**src/rtl/sx_bus_pkg.sv**
```systemverilog
// Shared types and constants for the 386SX bus cycle controller.
// State encoding, special-cycle decodes and fixed read-back data values.
package sx_bus_pkg;

    typedef enum logic [1:0] {
        ST_IDLE,
        ST_REQ,
        ST_SPEC,
        ST_RDY
    } state_t;

    // {mio, dc, wr} decodes for cycles that never reach the slave
    localparam logic [2:0]  CYC_HALT   = 3'b101;
    localparam logic [2:0]  CYC_INTA   = 3'b000;

    localparam logic [15:0] FLOAT_DATA = 16'hFFFF;
    localparam logic [15:0] INTA_DATA  = 16'h0000;

    function automatic logic is_special(input logic [2:0] cyc);
        return (cyc == CYC_HALT) || (cyc == CYC_INTA);
    endfunction

endpackage

```
**src/rtl/sx_wait_timer.sv**
```systemverilog
// Wait-state counter for an outstanding slave request; flags expiry at TIMEOUT.
// Latency: expired is combinational from the count; clr has priority over inc.
module sx_wait_timer #(
    parameter int TIMEOUT = 255
) (
    input  logic clk,
    input  logic reset_n,
    input  logic clr,
    input  logic inc,
    output logic expired
);

    localparam logic [7:0] LIMIT = 8'(TIMEOUT);

    logic [7:0] count;

    always_ff @(posedge clk) begin
        if (!reset_n) begin
            count <= 8'd0;
        end else if (clr) begin
            count <= 8'd0;
        end else if (inc) begin
            count <= count + 8'd1;
        end
    end

    assign expired = (count == LIMIT);

endmodule

```
**src/rtl/sx_bus_cycle_ctrl.sv**
```systemverilog
// 386SX bus cycle controller: decodes ADS# cycles into slave requests and drives READY#.
// Minimum latency ADS# sample -> READY# low is 2 clks; slave stalls are bounded by TIMEOUT.
module sx_bus_cycle_ctrl
    import sx_bus_pkg::*;
#(
    parameter int TIMEOUT = 255
) (
    input  logic        clk,
    input  logic        reset_n,
    input  logic        ads_n,
    input  logic        mio,
    input  logic        dc,
    input  logic        wr,
    input  logic        lock_n,
    input  logic [1:0]  be_n,
    input  logic [22:0] addr_in,
    input  logic [15:0] data_in,
    output logic [15:0] data_out,
    output logic        data_oe,
    output logic        ready_n,
    output logic        req_valid,
    output logic [22:0] req_addr,
    output logic [1:0]  req_be,
    output logic        req_wr,
    output logic        req_io,
    output logic        req_lock,
    output logic [15:0] req_wdata,
    input  logic        req_ack,
    input  logic [15:0] req_rdata,
    output logic        cycle_active,
    output logic        special_cycle,
    output logic        halt_seen,
    output logic        timeout
);

    state_t     state_q;
    state_t     state_d;
    logic [2:0] cyc_in;
    logic [2:0] cyc_q;
    logic       start;
    logic       start_req;
    logic       count_inc;
    logic       expired;

    assign cyc_in    = {mio, dc, wr};
    assign start_req = start && !is_special(cyc_in);

    always_comb begin
        state_d   = state_q;
        start     = 1'b0;
        count_inc = 1'b0;
        case (state_q)
            ST_IDLE, ST_RDY: begin
                state_d = ST_IDLE;
                if (!ads_n) begin
                    start   = 1'b1;
                    state_d = is_special(cyc_in) ? ST_SPEC : ST_REQ;
                end
            end
            ST_REQ: begin
                // ack wins over a simultaneous expiry
                if (req_ack || expired) begin
                    state_d = ST_RDY;
                end else begin
                    count_inc = 1'b1;
                end
            end
            ST_SPEC: state_d = ST_RDY;
            default: state_d = ST_IDLE;
        endcase
    end

    always_ff @(posedge clk) begin
        if (!reset_n) begin
            state_q   <= ST_IDLE;
            cyc_q     <= 3'b000;
            data_out  <= 16'h0000;
            req_addr  <= 23'd0;
            req_be    <= 2'b00;
            req_wr    <= 1'b0;
            req_io    <= 1'b0;
            req_lock  <= 1'b0;
            req_wdata <= 16'h0000;
            halt_seen <= 1'b0;
            timeout   <= 1'b0;
        end else begin
            state_q <= state_d;
            if (start) begin
                cyc_q <= cyc_in;
                if (cyc_in == CYC_HALT) begin
                    halt_seen <= 1'b1;
                end
            end
            if (start_req) begin
                req_addr  <= addr_in;
                req_be    <= ~be_n;
                req_wr    <= wr;
                req_io    <= ~mio;
                req_lock  <= ~lock_n;
                req_wdata <= data_in;
            end
            if (state_q == ST_REQ) begin
                if (req_ack) begin
                    data_out <= req_rdata;
                end else if (expired) begin
                    data_out <= FLOAT_DATA;
                    timeout  <= 1'b1;
                end
            end
            if ((state_q == ST_SPEC) && (cyc_q == CYC_INTA)) begin
                data_out <= INTA_DATA;
            end
        end
    end

    sx_wait_timer #(
        .TIMEOUT (TIMEOUT)
    ) u_wait_timer (
        .clk     (clk),
        .reset_n (reset_n),
        .clr     (start_req),
        .inc     (count_inc),
        .expired (expired)
    );

    // cyc_q[0] is the captured wr bit: drive the data bus only on reads
    assign req_valid     = (state_q == ST_REQ);
    assign ready_n       = (state_q != ST_RDY);
    assign data_oe       = (state_q == ST_RDY) && !cyc_q[0];
    assign cycle_active  = (state_q != ST_IDLE);
    assign special_cycle = (state_q == ST_SPEC);

endmodule

```
**config.mk**
```make
export PLATFORM = asap7
export DESIGN_NAME = sx_bus_cycle_ctrl
export DESIGN_NICKNAME = d
export VERILOG_FILES = /design/src/rtl/sx_bus_pkg.sv /design/src/rtl/sx_wait_timer.sv /design/src/rtl/sx_bus_cycle_ctrl.sv
export SDC_FILE = /design/constraint.sdc
export NUM_CORES = 1
export LEC_CHECK = 0
export ABC_AREA = 1
export BUFFER_PORTS_ARGS = -buffer_cell BUFx2_ASAP7_75t_R
export CAP_MARGIN = 20
export CORE_MARGIN = 0.75
export CORE_UTILIZATION = 31
export CORNER = BC
export DETAILED_ROUTE_END_ITERATION = 16
export HOLD_SLACK_MARGIN = 5.0
export PLACE_DENSITY = 0.66
export SETUP_SLACK_MARGIN = 15.0
export SYNTH_ARGS = -nofsm -noshare
export SYNTH_HDL_FRONTEND = slang
export SYNTH_SLANG_ARGS = --single-unit
export TNS_END_PERCENT = 5
```
**constraint.sdc**
```tcl
# times in ps, capacitances in fF
create_clock -name clk -period 190 [get_ports clk]
set_input_delay 38 -clock clk [delete_from_list [all_inputs] [get_ports clk]]
set_output_delay 38 -clock clk [all_outputs]
set_load 5 [all_outputs]
```
Word level (Yosys, flattened, before mapping)
Cells that the tools add are included.
{"block": "word_totals", "register_bits": 75, "in_bits": 65}
{"block": "op_classes", "n_eq_ne": 7, "n_reduce_logical": 18, "bitwise": 5, "n_mux": 10, "add_sub_neg": 1}
{"operator": "$mux 16", "n": 2}
{"operator": "$add 8x1->8 const B", "n": 1}
{"operator": "$eq 8x8->1 const B", "n": 1}
{"operator": "$logic_not 3->1", "n": 2}
{"operator": "$mux 2", "n": 3}
{"operator": "$pmux 2 s3", "n": 1}
{"operator": "$reduce_or 2->1", "n": 3}
{"operator": "$eq 2x2->1 const B", "n": 2}
{"operator": "$mux 1", "n": 4}
{"operator": "$not 1->1", "n": 4}
{"operator": "$reduce_and 2->1", "n": 2}
{"operator": "$reduce_bool 2->1", "n": 2}
{"operator": "$eq 3x3->1 const B", "n": 1}
{"operator": "$logic_and 1x1->1", "n": 3}
{"operator": "$reduce_and 3->1", "n": 1}
{"operator": "$eq 2x1->1 const B", "n": 1}
{"operator": "$logic_not 1->1", "n": 2}
{"operator": "$logic_not 2->1", "n": 1}
{"operator": "$logic_or 1x1->1", "n": 2}
{"operator": "$ne 2x1->1 const B", "n": 1}
{"operator": "$ne 2x2->1 const B", "n": 1}
{"operator": "$not 2->2", "n": 1}

Logic depth before layout (Yosys ltp)
Gate-level depths: netlist (run 1).
{"block": "depth", "word_depth": 5, "ltp_mapped": 7, "ltp_nobuf": 6}

Cells and area by module
Synthesis (run 1) repeated with hierarchy kept, for this count alone.
{"block": "hier_totals", "hier_cells": 434, "area_unflattened_um2": 59.384}
{"mod": "sx_bus_cycle_ctrl", "cells_each": 386, "n_inst": 1, "seq_area_each_um2": 19.537, "area_each_um2": 52.634}
{"mod": "sx_wait_timer", "cells_each": 48, "n_inst": 1, "seq_area_each_um2": 2.333, "area_each_um2": 6.751}

Least setup slack after synthesis (run 1)
No wires, ideal clock.
{"block": "synth_timing", "kind": "reg-to-reg", "from": "reg state_q[1]", "to": "reg data_out[10]", "n_path_buf": 1, "slack_ps": 10.6, "required_time_ps": 174.8, "stages_incl_launch_ff": 6, "arrival_time_ps": 164.2, "path_cell_list": "DFFHQNx1 > INVx1 > NOR2x1 > OAI21x1 > BUFx6f > AOI21x1"}
{"block": "synth_via", "word_cells_on_any_way": 5, "classes_between": "eq/ne: 2; reduce/logical: 3"}
{"element": "from (decl)", "line": "sx_bus_cycle_ctrl.sv:36", "rtl": "state_t state_q;"}
{"element": "from (signal assigned)", "line": "sx_bus_cycle_ctrl.sv:87", "rtl": "state_q <= state_d;"}
{"element": "$eq 2x1->1"}
{"element": "named net req_valid", "line": "sx_bus_cycle_ctrl.sv:21", "rtl": "output logic req_valid,"}
{"element": "$reduce_and 2->1 (no line)"}
{"element": "to (signal assigned)", "line": "sx_bus_cycle_ctrl.sv:104", "rtl": "data_out <= req_rdata;"}
{"element": "to (decl)", "line": "sx_bus_cycle_ctrl.sv:18", "rtl": "output logic [15:0] data_out,"}
The timed path passes the listed nets, and every way through them passes these cells.
A chain may end at the register's enable or synchronous reset.

Final worst setup path (run 1)
{"block": "layout_timing", "from": "reg state_q[0]", "to": "out data_oe"}
{"block": "layout_via", "elab_chain_len": 2}
{"element": "$eq 2x2->1", "line": "sx_bus_cycle_ctrl.sv:129", "rtl": "assign data_oe = (state_q == ST_RDY) && !cyc_q[0];"}
{"element": "$logic_and 1x1->1", "line": "sx_bus_cycle_ctrl.sv:129"}
{"element": "to (decl)", "line": "sx_bus_cycle_ctrl.sv:19", "rtl": "output logic data_oe,"}
No other way between the ends.

==> flow_metrics.env, run 1 <==
export IMPL_clock_path_buffers=2
export IMPL_initial_core_util=0.3174
export IMPL_ys_flop_type="DFFHQNx1"
export IMPL_placed_area_um2=60.67
export IMPL_grt_pass1_vias=3773
export IMPL_violations="negative setup slack"
export IMPL_netlist_area_um2=49.81
export IMPL_num_rows=46
export IMPL_netlist_area_leader_share=0.4391
export IMPL_wl_per_cell_um=1.518
export IMPL_synth_seq_cells=75
export IMPL_drv_slew=0
export IMPL_hold_path_class="primary input to register"
export IMPL_clk_pin_slew_worst_paths_ps=17
export IMPL_drcViolationCount=0
export IMPL_design_area_um2=67.84
export IMPL_die_area_um2=200.9
export IMPL_async_flop_share=0
export IMPL_drt_iter0_markers=48
export IMPL_p_leak_nw=37.05
export IMPL_grt_ovfl_total=0
export IMPL_cts_made_buffers=9
export IMPL_synth_nets=427
export IMPL_yosys_area_top_type="DFFHQNx1"
export IMPL_synthCells=362
export IMPL_slew_headroom=0.6725
export IMPL_ys_seq_area_frac=0.4391
export IMPL_worst_pin_slew_ps=104.8
export IMPL_layout_min_cycle_time_ps=199.0
export IMPL_syn2layout_area_growth_pct=36.21
export IMPL_crit_required_ps=152
export IMPL_ys_warn_count=1
export IMPL_die_height_um=14.18
export IMPL_vias=3641
export IMPL_final_hold_viol_count=0
export IMPL_portBuffers=131
export IMPL_finalSetupViolCount=24
export IMPL_dr_pass1_iters=4
export IMPL_crit_path_start_kind="register"
export IMPL_rsz0062_at_grt="true"
export IMPL_fin_skew_ps=2.296
export IMPL_die_w_um=14.18
export IMPL_worst_slack_ps=-9.010
export IMPL_insertedDiodeCount=0
export IMPL_clk_latency_ps=46
export IMPL_postRouteAntennaNets=0
export IMPL_cts_tree="done"
export IMPL_worst_setup_path_type="register to output pin"
export IMPL_fin_util=0.4323
export IMPL_fmax_ghz=5.025
export IMPL_grt_usage=0.06394
export IMPL_avgViaCountPerCell=5.533
export IMPL_dp_final_hpwl_um=759.5
export IMPL_ios=132
export IMPL_max_cap_violations=0
export IMPL_cp_arrival_ps=161
export IMPL_status="finished with violations"
export IMPL_coreArea_um2=156.9
export IMPL_root_buffer="BUFx4"
export IMPL_setup_worst_path_end_class="output pin"
export IMPL_htree_levels=3
export IMPL_synth_cell_type_count=22
export IMPL_drive_above_1_share=0.4417
export IMPL_synth_most_common_cell="INVx1"
export IMPL_finalCritPeriodShare=1.047
export IMPL_nNetsFinal=626
export IMPL_routed_wirelength_um=999
export IMPL_grt_max_degree=46
export IMPL_worstPathMaxFanout=3
export IMPL_synth_area_leaders="DFFHQNx1 (44%), OAI21x1 (15%), AOI21x1 (15%)"
export IMPL_vdd_drop_max_mv=6.700
export IMPL_synth_commonest_cells="INVx1 (78), DFFHQNx1 (75), OAI21x1 (65)"
export IMPL_clock_sinks=75
export IMPL_syn_avg_cell_area_um2=0.1376
export IMPL_power_density_nw_per_um2=41150
export IMPL_grt_pass1_wl_um=1631
export IMPL_gp_congestion=0.5367
==> power by group <==
part	internal (mW)	switching [mW]
sequential	0.905	0.129
combinational	0.530	0.812
clock	0.212	0.203
total	1.65	1.14
==> critical path, stage by stage (launching register included) <==
cell and delay (ps):
DFFHQNx2 45, BUFx6f 16, INVx4 5, BUFx6f 12, AND3x1 18, BUFx3 17
==> registers in the layout (all words and copies together), names as in the netlist <==
name                count
req_io                  1
req_be                  2
u_wait_timer.count      8
timeout                 1
req_wdata              16
req_lock                1
req_wr                  1
data_out               16
state_q                 2
cyc_q                   3
halt_seen               1
req_addr               23
==> logic make-up after synthesis <==
family                 count (synthesis)  synth area share
AO/OA/AOI/OAI                        141            0.3285
XOR/XNOR                               3          0.009660
flip-flops                            75            0.4391
buffers and inverters                 97            0.1320
AND/OR/NAND/NOR                       46           0.09075
==> timing repair <==
item / in CTS / in global routing
resized for setup: 23 / 5
hold buffers: 55 / 0
pin swaps: 44 / 35
setup buffers: 3 / 1
endpoints found under the setup margin: 5 / 58
cloned: 0 / 2
hold endpoints to repair: 55 / 0
==> per-stage QoR <==
stage	worst slack [ps]	power (mW)	TNS [ps]	hold WS, ps	instances
2_1_floorplan	13.66	2.057	0	34.36	362
3_3_place_gp	16.04	2.262	0	35.38	581
3_5_place_dp	13.39	2.272	0	35.64	581
4_1_cts	-10.38	2.788	-13.87	8.991	655
5_1_grt	-15.34	2.890	-285.6	8.265	658
6_report	-9.010	2.792	-113.4	12.09	658
==> layout make-up <==
type,count,area (µm²)
clock buffers,16,1.764
fillers,738,89.10
inverters,79,3.558
multi-input cells,190,21.48
flip-flops and latches,75,21.90
well taps,92,2.683
repair buffers,206,16.46
==> layout by cell type, fill, tap and decap left out, drive strengths merged <==
cell    netlist  layout
AOI211        1       1
XNOR2         1       1
OAI21        65      65
INV          79      79
OA31          1       1
DFFHQN       75      75
AND2          4       4
NAND3         2       2
NOR2         21      21
AOI21        63      63
XOR2          2       2
AO21          6       6
OA21          5       5
NAND2        11      11
AND3          8       8
BUF          18     222
==> layer usage <==
metal | global-route usage | up-vias | wire length (µm)
M7 | 0 | - | 0
M6 | 0 | 0 | 0
M4 | 0.03682 | 62 | 123
M1 | - | 1543 | -
M5 | 0.02939 | 0 | 50
M3 | 0.1178 | 198 | 436
M2 | 0.1315 | 1838 | 388
==> worst paths after layout <==
path                    from           to  depth (start not counted)  slack, ps
setup / recovery  state_q[0]      data_oe                          5         -9
hold / removal            wr     cyc_q[0]                          3         12
setup reg to reg  state_q[0]  req_addr[9]                          7         -9
hold reg to reg     cyc_q[2]     cyc_q[2]                          1         36
(Power assumes the default switching activity.)
==> inputs of run 2 (changes only) <==
--- a/config.mk
+++ b/config.mk
@@ -14,6 +14,7 @@
 export DETAILED_ROUTE_END_ITERATION = 16
 export HOLD_SLACK_MARGIN = 5.0
 export PLACE_DENSITY = 0.66
+export RECOVER_POWER = 50
 export SETUP_SLACK_MARGIN = 15.0
 export SYNTH_ARGS = -nofsm -noshare
 export SYNTH_HDL_FRONTEND = slang
==> run 2 against run 1 <==
Net effect:
- the run still ends with negative setup slack unresolved
- worst setup slack barely moved
- die area unchanged
- maximum frequency hardly changed
- global-route usage unchanged
- wire length unchanged
- critical path depth unchanged
- clock-buffer cell count unchanged
- core utilization down 0.056 points
- non-clock buffer count stayed put
- worst hold slack hardly changed
- highest routed layer unchanged
==> flow_metrics.env, run 2 (synthesis gave the netlist of run 1 again) <==
export IMPL_cp_arrival_ps=161
export IMPL_max_flop_register="req_addr"
export IMPL_nNetsFinal=626
export IMPL_dr_pass1_iters=4
export IMPL_grt_max_degree=46
export IMPL_dr_wl_m3_um=436
export IMPL_coreArea_um2=156.9
export IMPL_drt_iter0_markers=47
export IMPL_rr_worst_depth=7
export IMPL_largest_reg_flops=23
export IMPL_critPathMostFrequentCell="BUFx6f"
export IMPL_vdd_drop_max_mv=6.696
export IMPL_place_ws_ps=13.39
export IMPL_die_w_um=14.18
export IMPL_avgViaCountPerCell=5.536
export IMPL_violations="negative setup slack"
export IMPL_wl_m2_um=389
export IMPL_final_common_cell="BUFx2"
export IMPL_grt_use_m3=0.1178
export IMPL_gp_congestion=0.5367
export IMPL_worstPathMaxFanout=3
export IMPL_slew_headroom=0.6725
export IMPL_dp_final_hpwl_um=759.5
export IMPL_clock_sinks=75
export IMPL_worst_pin_slew_ps=104.8
export IMPL_grt_ovfl_total=0
export IMPL_layout_area_seq_um2=21.90
export IMPL_cts_tree="done"
export IMPL_multi_input_area_um2=21.48
export IMPL_grt_usage=0.06394
export IMPL_crit_required_ps=152
export IMPL_finalSetupViolCount=20
export IMPL_final_cell_mix="BUFx2 (185), INVx1 (74), DFFHQNx1 (73)"
export IMPL_die_height_um=14.18
export IMPL_p_leak_nw=36.94
export IMPL_setup_tns_ps=-83.39
export IMPL_setup_worst_path_end_class="output pin"
export IMPL_grt_util_m4=0.03682
export IMPL_postRouteAntennaNets=0
export IMPL_power_density_nw_per_um2=41080
export IMPL_status="finished with violations"
export IMPL_fmax_ghz=5.025
export IMPL_use_m2=0.1315
export IMPL_crit_slowest_cell="DFFHQNx2"
export IMPL_n_fill_cell=741
export IMPL_dr_wl_m4_um=123
export IMPL_wl_per_cell_um=1.518
export IMPL_final_hold_viol_count=0
export IMPL_path_cells="BUFx6f > INVx4 > BUFx6f > AND3x1 > BUFx3"
export IMPL_ios=132
export IMPL_finalCritPeriodShare=1.047
export IMPL_htree_levels=3
export IMPL_max_cap_violations=0
export IMPL_crit_family="buffers and inverters"
export IMPL_vias=3643
export IMPL_hold_depth=3
export IMPL_root_buffer="BUFx4"
export IMPL_drcViolationCount=0
export IMPL_grt_pass1_vias=3773
export IMPL_clk_latency_ps=46
export IMPL_clock_path_buffers=2
export IMPL_grt_pass1_wl_um=1631
export IMPL_critical_path_buf_inv_count=4
export IMPL_drive_above_1_share=0.4417
export IMPL_cpPeakStageDelay_ps=45
export IMPL_drv_slew=0
export IMPL_portBuffers=131
export IMPL_num_rows=46
export IMPL_die_area_um2=200.9
export IMPL_fin_skew_ps=2.296
export IMPL_grt_busiest_layer="M2"
export IMPL_insertedDiodeCount=0
export IMPL_top_regs="req_addr x23, data_out x16, req_wdata x16"
export IMPL_crit_path_start_kind="register"
export IMPL_syn2layout_area_growth_pct=36.04
export IMPL_cts_made_buffers=9
export IMPL_rsz0062_at_grt="true"
export IMPL_worst_slack_ps=-9.011
export IMPL_initial_core_util=0.3174
export IMPL_hold_path_class="primary input to register"
export IMPL_clk_pin_slew_worst_paths_ps=17
export IMPL_routed_wirelength_um=999
export IMPL_crit_cells=5
export IMPL_place_inst=581
export IMPL_layout_min_cycle_time_ps=199.0
export IMPL_final_cells=658
export IMPL_worst_setup_path_type="register to output pin"
run 2: changes by cell type in the layout (fill, tap and decap cells not counted):
cell	delta
BUFx2	+2
BUFx3	-1
BUFx6f	-1
run 2: cell type report:
cell class / count / area share
multi-input combinational: 190 / 0.3170
inverter: 79 / 0.05251
clock buffer: 16 / 0.02604
timing repair buffer: 206 / 0.2417
tap: 92 / 0.03960
sequential: 75 / 0.3232
run 2: per-stage QoR:
step	power [mW]	hold slack, ps	area [µm²]	utilization
after floorplan	2.057	34.36	49.97	-
after global placement	2.262	35.38	60.67	0.3866
after detailed placement	2.272	35.64	60.67	0.3866
after CTS	2.788	8.991	67.46	0.4299
after global routing	2.881	8.346	67.75	0.4317
final	2.784	12.13	67.75	0.4317
run 2: where the power goes:
group	internal (mW)	switching, mW	total [mW]
combinational	0.523	0.811	1.33
clock	0.212	0.203	0.415
sequential	0.905	0.129	1.03
total	1.64	1.14	2.78
run 2: what timing repair did:
item | 4_1_cts | 5_1_grt
pin swaps | 44 | 35
setup endpoints to repair | 5 | 58
setup buffers | 3 | 1
resized for setup | 23 | 5
cloned | 0 | 2
endpoints found under the hold margin | 55 | 0
hold buffers | 55 | 0
run 2: routing by layer:
layer  up-vias  part of all wire
M7           -                 0
M6           0                 0
M5           0             0.050
M4          62              0.12
M3         196              0.44
M2        1842              0.39
M1        1543                 -
run 2: final timing paths:
| path | from | slack (ps) | to |
|---|---|---|---|
| min | wr | 12 | cyc_q[0] |
| max reg2reg | state_q[0] | -7 | req_addr[9] |
| min reg2reg | cyc_q[2] | 36 | cyc_q[2] |
| max | state_q[0] | -9 | data_oe |
run 2: worst reg2reg max path: stages, from the launching register on:
cell,delay (ps)
DFFHQNx2,45
BUFx3,16
XOR2x2,28
NOR2x2,14
NAND2x2,23
BUFx12f,23
OAI21x1,26
AOI21x1,12
==> inputs of run 3 (changes only) <==
--- a/config.mk
+++ b/config.mk
@@ -5,7 +5,6 @@
 export SDC_FILE = /design/constraint.sdc
 export NUM_CORES = 1
 export LEC_CHECK = 0
-export ABC_AREA = 1
 export BUFFER_PORTS_ARGS = -buffer_cell BUFx2_ASAP7_75t_R
 export CAP_MARGIN = 20
 export CORE_MARGIN = 0.75
==> run 3 against run 2 <==
Net effect:
- synthesized cell count down 5.2%
- critical path depth is 1 lower
- clock skew up 0.48 ps
- the run now ends clean
- clock power fell by 20%
- critical endpoint unchanged
- area after synthesis shrank 7.6%
- clock-buffer cell count decreased by 4
- sequential power decreased by 6%
- highest routed layer unchanged
- first-iteration DRC count rose by 2.1%
- core utilization decreased by 0.32 points
- global-route usage up 0.30 points
==> flow_metrics.env, run 3 <==
export IMPL_setup_worst_path_end_class="output pin"
export IMPL_root_buffer="BUFx4"
export IMPL_worst_setup_path_type="register to output pin"
export IMPL_synth_most_common_cell="INVx1"
export IMPL_final_common_cell="BUFx2"
export IMPL_max_flop_register="req_addr"
export IMPL_finalSetupViolCount=0
export IMPL_final_cells=589
export IMPL_grt_busiest_layer="M2"
export IMPL_design_area_um2=61.85
export IMPL_setup_tns_ps=0
export IMPL_drive_above_1_share=0.5848
export IMPL_die_w_um=13.69
export IMPL_vias=3531
export IMPL_vdd_drop_max_mv=8.509
export IMPL_grt_ovfl_total=0
export IMPL_die_area_um2=187.3
export IMPL_drv_slew=0
export IMPL_holdWs_ps=6.771
export IMPL_grt_use_m3=0.1183
export IMPL_clk_latency_ps=47
export IMPL_clock_sinks=75
export IMPL_cts_tree="done"
export IMPL_ys_warn_count=1
export IMPL_avgViaCountPerCell=5.995
export IMPL_timing_rr_end="req_addr[10]"
export IMPL_finalCritPeriodShare=0.9947
export IMPL_largest_reg_flops=23
export IMPL_async_flop_share=0
export IMPL_cpPeakStageDelay_ps=42
export IMPL_synth_nets=408
export IMPL_path_cells="BUFx6f > INVx4 > AND3x1 > BUFx3"
export IMPL_syn2layout_area_growth_pct=34.32
export IMPL_crit_slowest_cell="DFFHQNx1"
export IMPL_synth_cell_type_count=27
export IMPL_portBuffers=131
export IMPL_min_from="req_rdata[14]"
export IMPL_grt_pass1_wl_um=1631
export IMPL_cp_arrival_ps=151
export IMPL_fmax_ghz=5.291
export IMPL_num_rows=44
export IMPL_hold_path_class="primary input to register"
export IMPL_layout_area_seq_um2=21.87
export IMPL_ys_flop_type="DFFHQNx1"
export IMPL_clock_path_buffers=2
export IMPL_whs_endpoint="data_out[14]"
export IMPL_synthCells=343
export IMPL_p_leak_nw=38.96
export IMPL_netlist_area_leader_share=0.4750
export IMPL_layout_min_cycle_time_ps=189.0
export IMPL_wl_per_cell_um=1.706
export IMPL_place_ws_ps=5.218
export IMPL_grt_util_m4=0.03760
export IMPL_power_density_nw_per_um2=41520
export IMPL_status="completed"
export IMPL_initial_core_util=0.3190
export IMPL_gp_congestion=0.5562
export IMPL_rsz0062_at_grt="true"
export IMPL_grt_pass1_vias=3500
export IMPL_postRouteAntennaNets=0
export IMPL_placed_area_um2=58.52
export IMPL_syn_avg_cell_area_um2=0.1342
export IMPL_multi_input_area_um2=19.00
export IMPL_r2r_setup_slack_ps=6
export IMPL_coreArea_um2=144.3
export IMPL_max_cap_violations=0
export IMPL_grt_usage=0.06692
export IMPL_rr_worst_depth=6
export IMPL_crit_path_start_kind="register"
export IMPL_worstPathMaxFanout=6
export IMPL_die_height_um=13.69
export IMPL_worst_pin_slew_ps=44.32
export IMPL_top_regs="req_addr x23, data_out x16, req_wdata x16"
export IMPL_htree_levels=3
export IMPL_routed_wirelength_um=1005
export IMPL_n_fill_cell=692
export IMPL_synth_commonest_cells="INVx1 (84), DFFHQNx1 (75), OA211x2 (52)"
export IMPL_netlist_area_um2=46.04
export IMPL_drt_iter0_markers=48
export IMPL_ios=132
export IMPL_grt_max_degree=51
export IMPL_clk_pin_slew_worst_paths_ps=16
export IMPL_dp_final_hpwl_um=743.7
export IMPL_synth_area_leaders="DFFHQNx1 (47%), OA211x2 (13%), INVx1 (8.0%)"
export IMPL_fin_util=0.4285
export IMPL_synth_seq_cells=75
export IMPL_slew_headroom=0.8615
export IMPL_cts_made_buffers=9
export IMPL_nNetsFinal=565
export IMPL_fin_skew_ps=2.776
export IMPL_use_m2=0.1461
export IMPL_drcViolationCount=0
export IMPL_dr_pass1_iters=3
export IMPL_final_cell_mix="BUFx2 (142), INVx1 (82), DFFHQNx1 (75)"
export IMPL_crit_required_ps=152
export IMPL_final_hold_viol_count=0
export IMPL_place_inst=560
export IMPL_yosys_area_top_type="DFFHQNx1"
export IMPL_power_mw=2.568
export IMPL_worst_slack_ps=1.000
export IMPL_r2r_start="state_q[1]"
export IMPL_ys_seq_area_frac=0.4750
export IMPL_hold_depth=3
export IMPL_insertedDiodeCount=0
## run 3: cell types whose count changed after synthesis, sizes merged, moves of 4 or more
| cell | previous run | this run |
|---|---|---|
| NOR2 | 21 | 1 |
| OA211 | 0 | 52 |
| AO21 | 6 | 1 |
| OAI21 | 65 | 7 |
| AOI21 | 63 | 0 |
| OR3 | 0 | 6 |
| AOI221 | 0 | 16 |
| BUF | 18 | 22 |
| OR2 | 0 | 41 |
| INV | 79 | 84 |
## run 3: area by class of cell
cell class / count / area share
flip-flops and latches: 75 / 0.3536
multi-input cells: 162 / 0.3072
repair buffers: 168 / 0.2176
inverters: 84 / 0.06035
well taps: 88 / 0.04149
clock buffers: 12 / 0.01980
## run 3: worst max-delay path, delay by kind of cell (launching register included)
family | cells | cell delay [ps]
flops | 1 | 42
simple gates | 1 | 19
buf+inv | 3 | 42
## run 3: how the worst max path moves through the flow
stage	from	endpoint	slack (ps)
detailed placement	mio	req_addr[1]	5
finish	state_q[0]	data_oe	1
global route	state_q[0]	data_oe	-6
floorplan	u_wait_timer.count[0]	u_wait_timer.count[6]	-0.3
global placement	mio	req_addr[21]	7
CTS	state_q[0]	data_oe	-0.1
## run 3: where the power goes
group          internal (mW)  switching [mW]  total (mW)
registers              0.897          0.0703       0.967
logic                  0.574           0.694        1.27
clock network          0.145           0.188       0.333
## run 3: cell families after synthesis
group,share of synthesized area
AO/OA/AOI/OAI,0.2460
XOR/XNOR,0.01045
buffers and inverters,0.1162
flip-flops,0.4750
AND/OR/NAND/NOR,0.1523
## run 3: what timing repair did
item                                   in CTS  in global routing
setup buffers                               3                  2
hold buffers                               11                  1
endpoints found under the hold margin      11                  1
pin swaps                                   2                 85
setup endpoints to repair                   5                 61
resized for setup                          11                 15
## run 3: per-layer routing
| metal | routed length [µm] | up-vias |
|---|---|---|
| M7 | 0 | - |
| M5 | 46 | 0 |
| M6 | 0 | 0 |
| M3 | 422 | 222 |
| M4 | 113 | 56 |
| M1 | - | 1435 |
| M2 | 423 | 1818 |
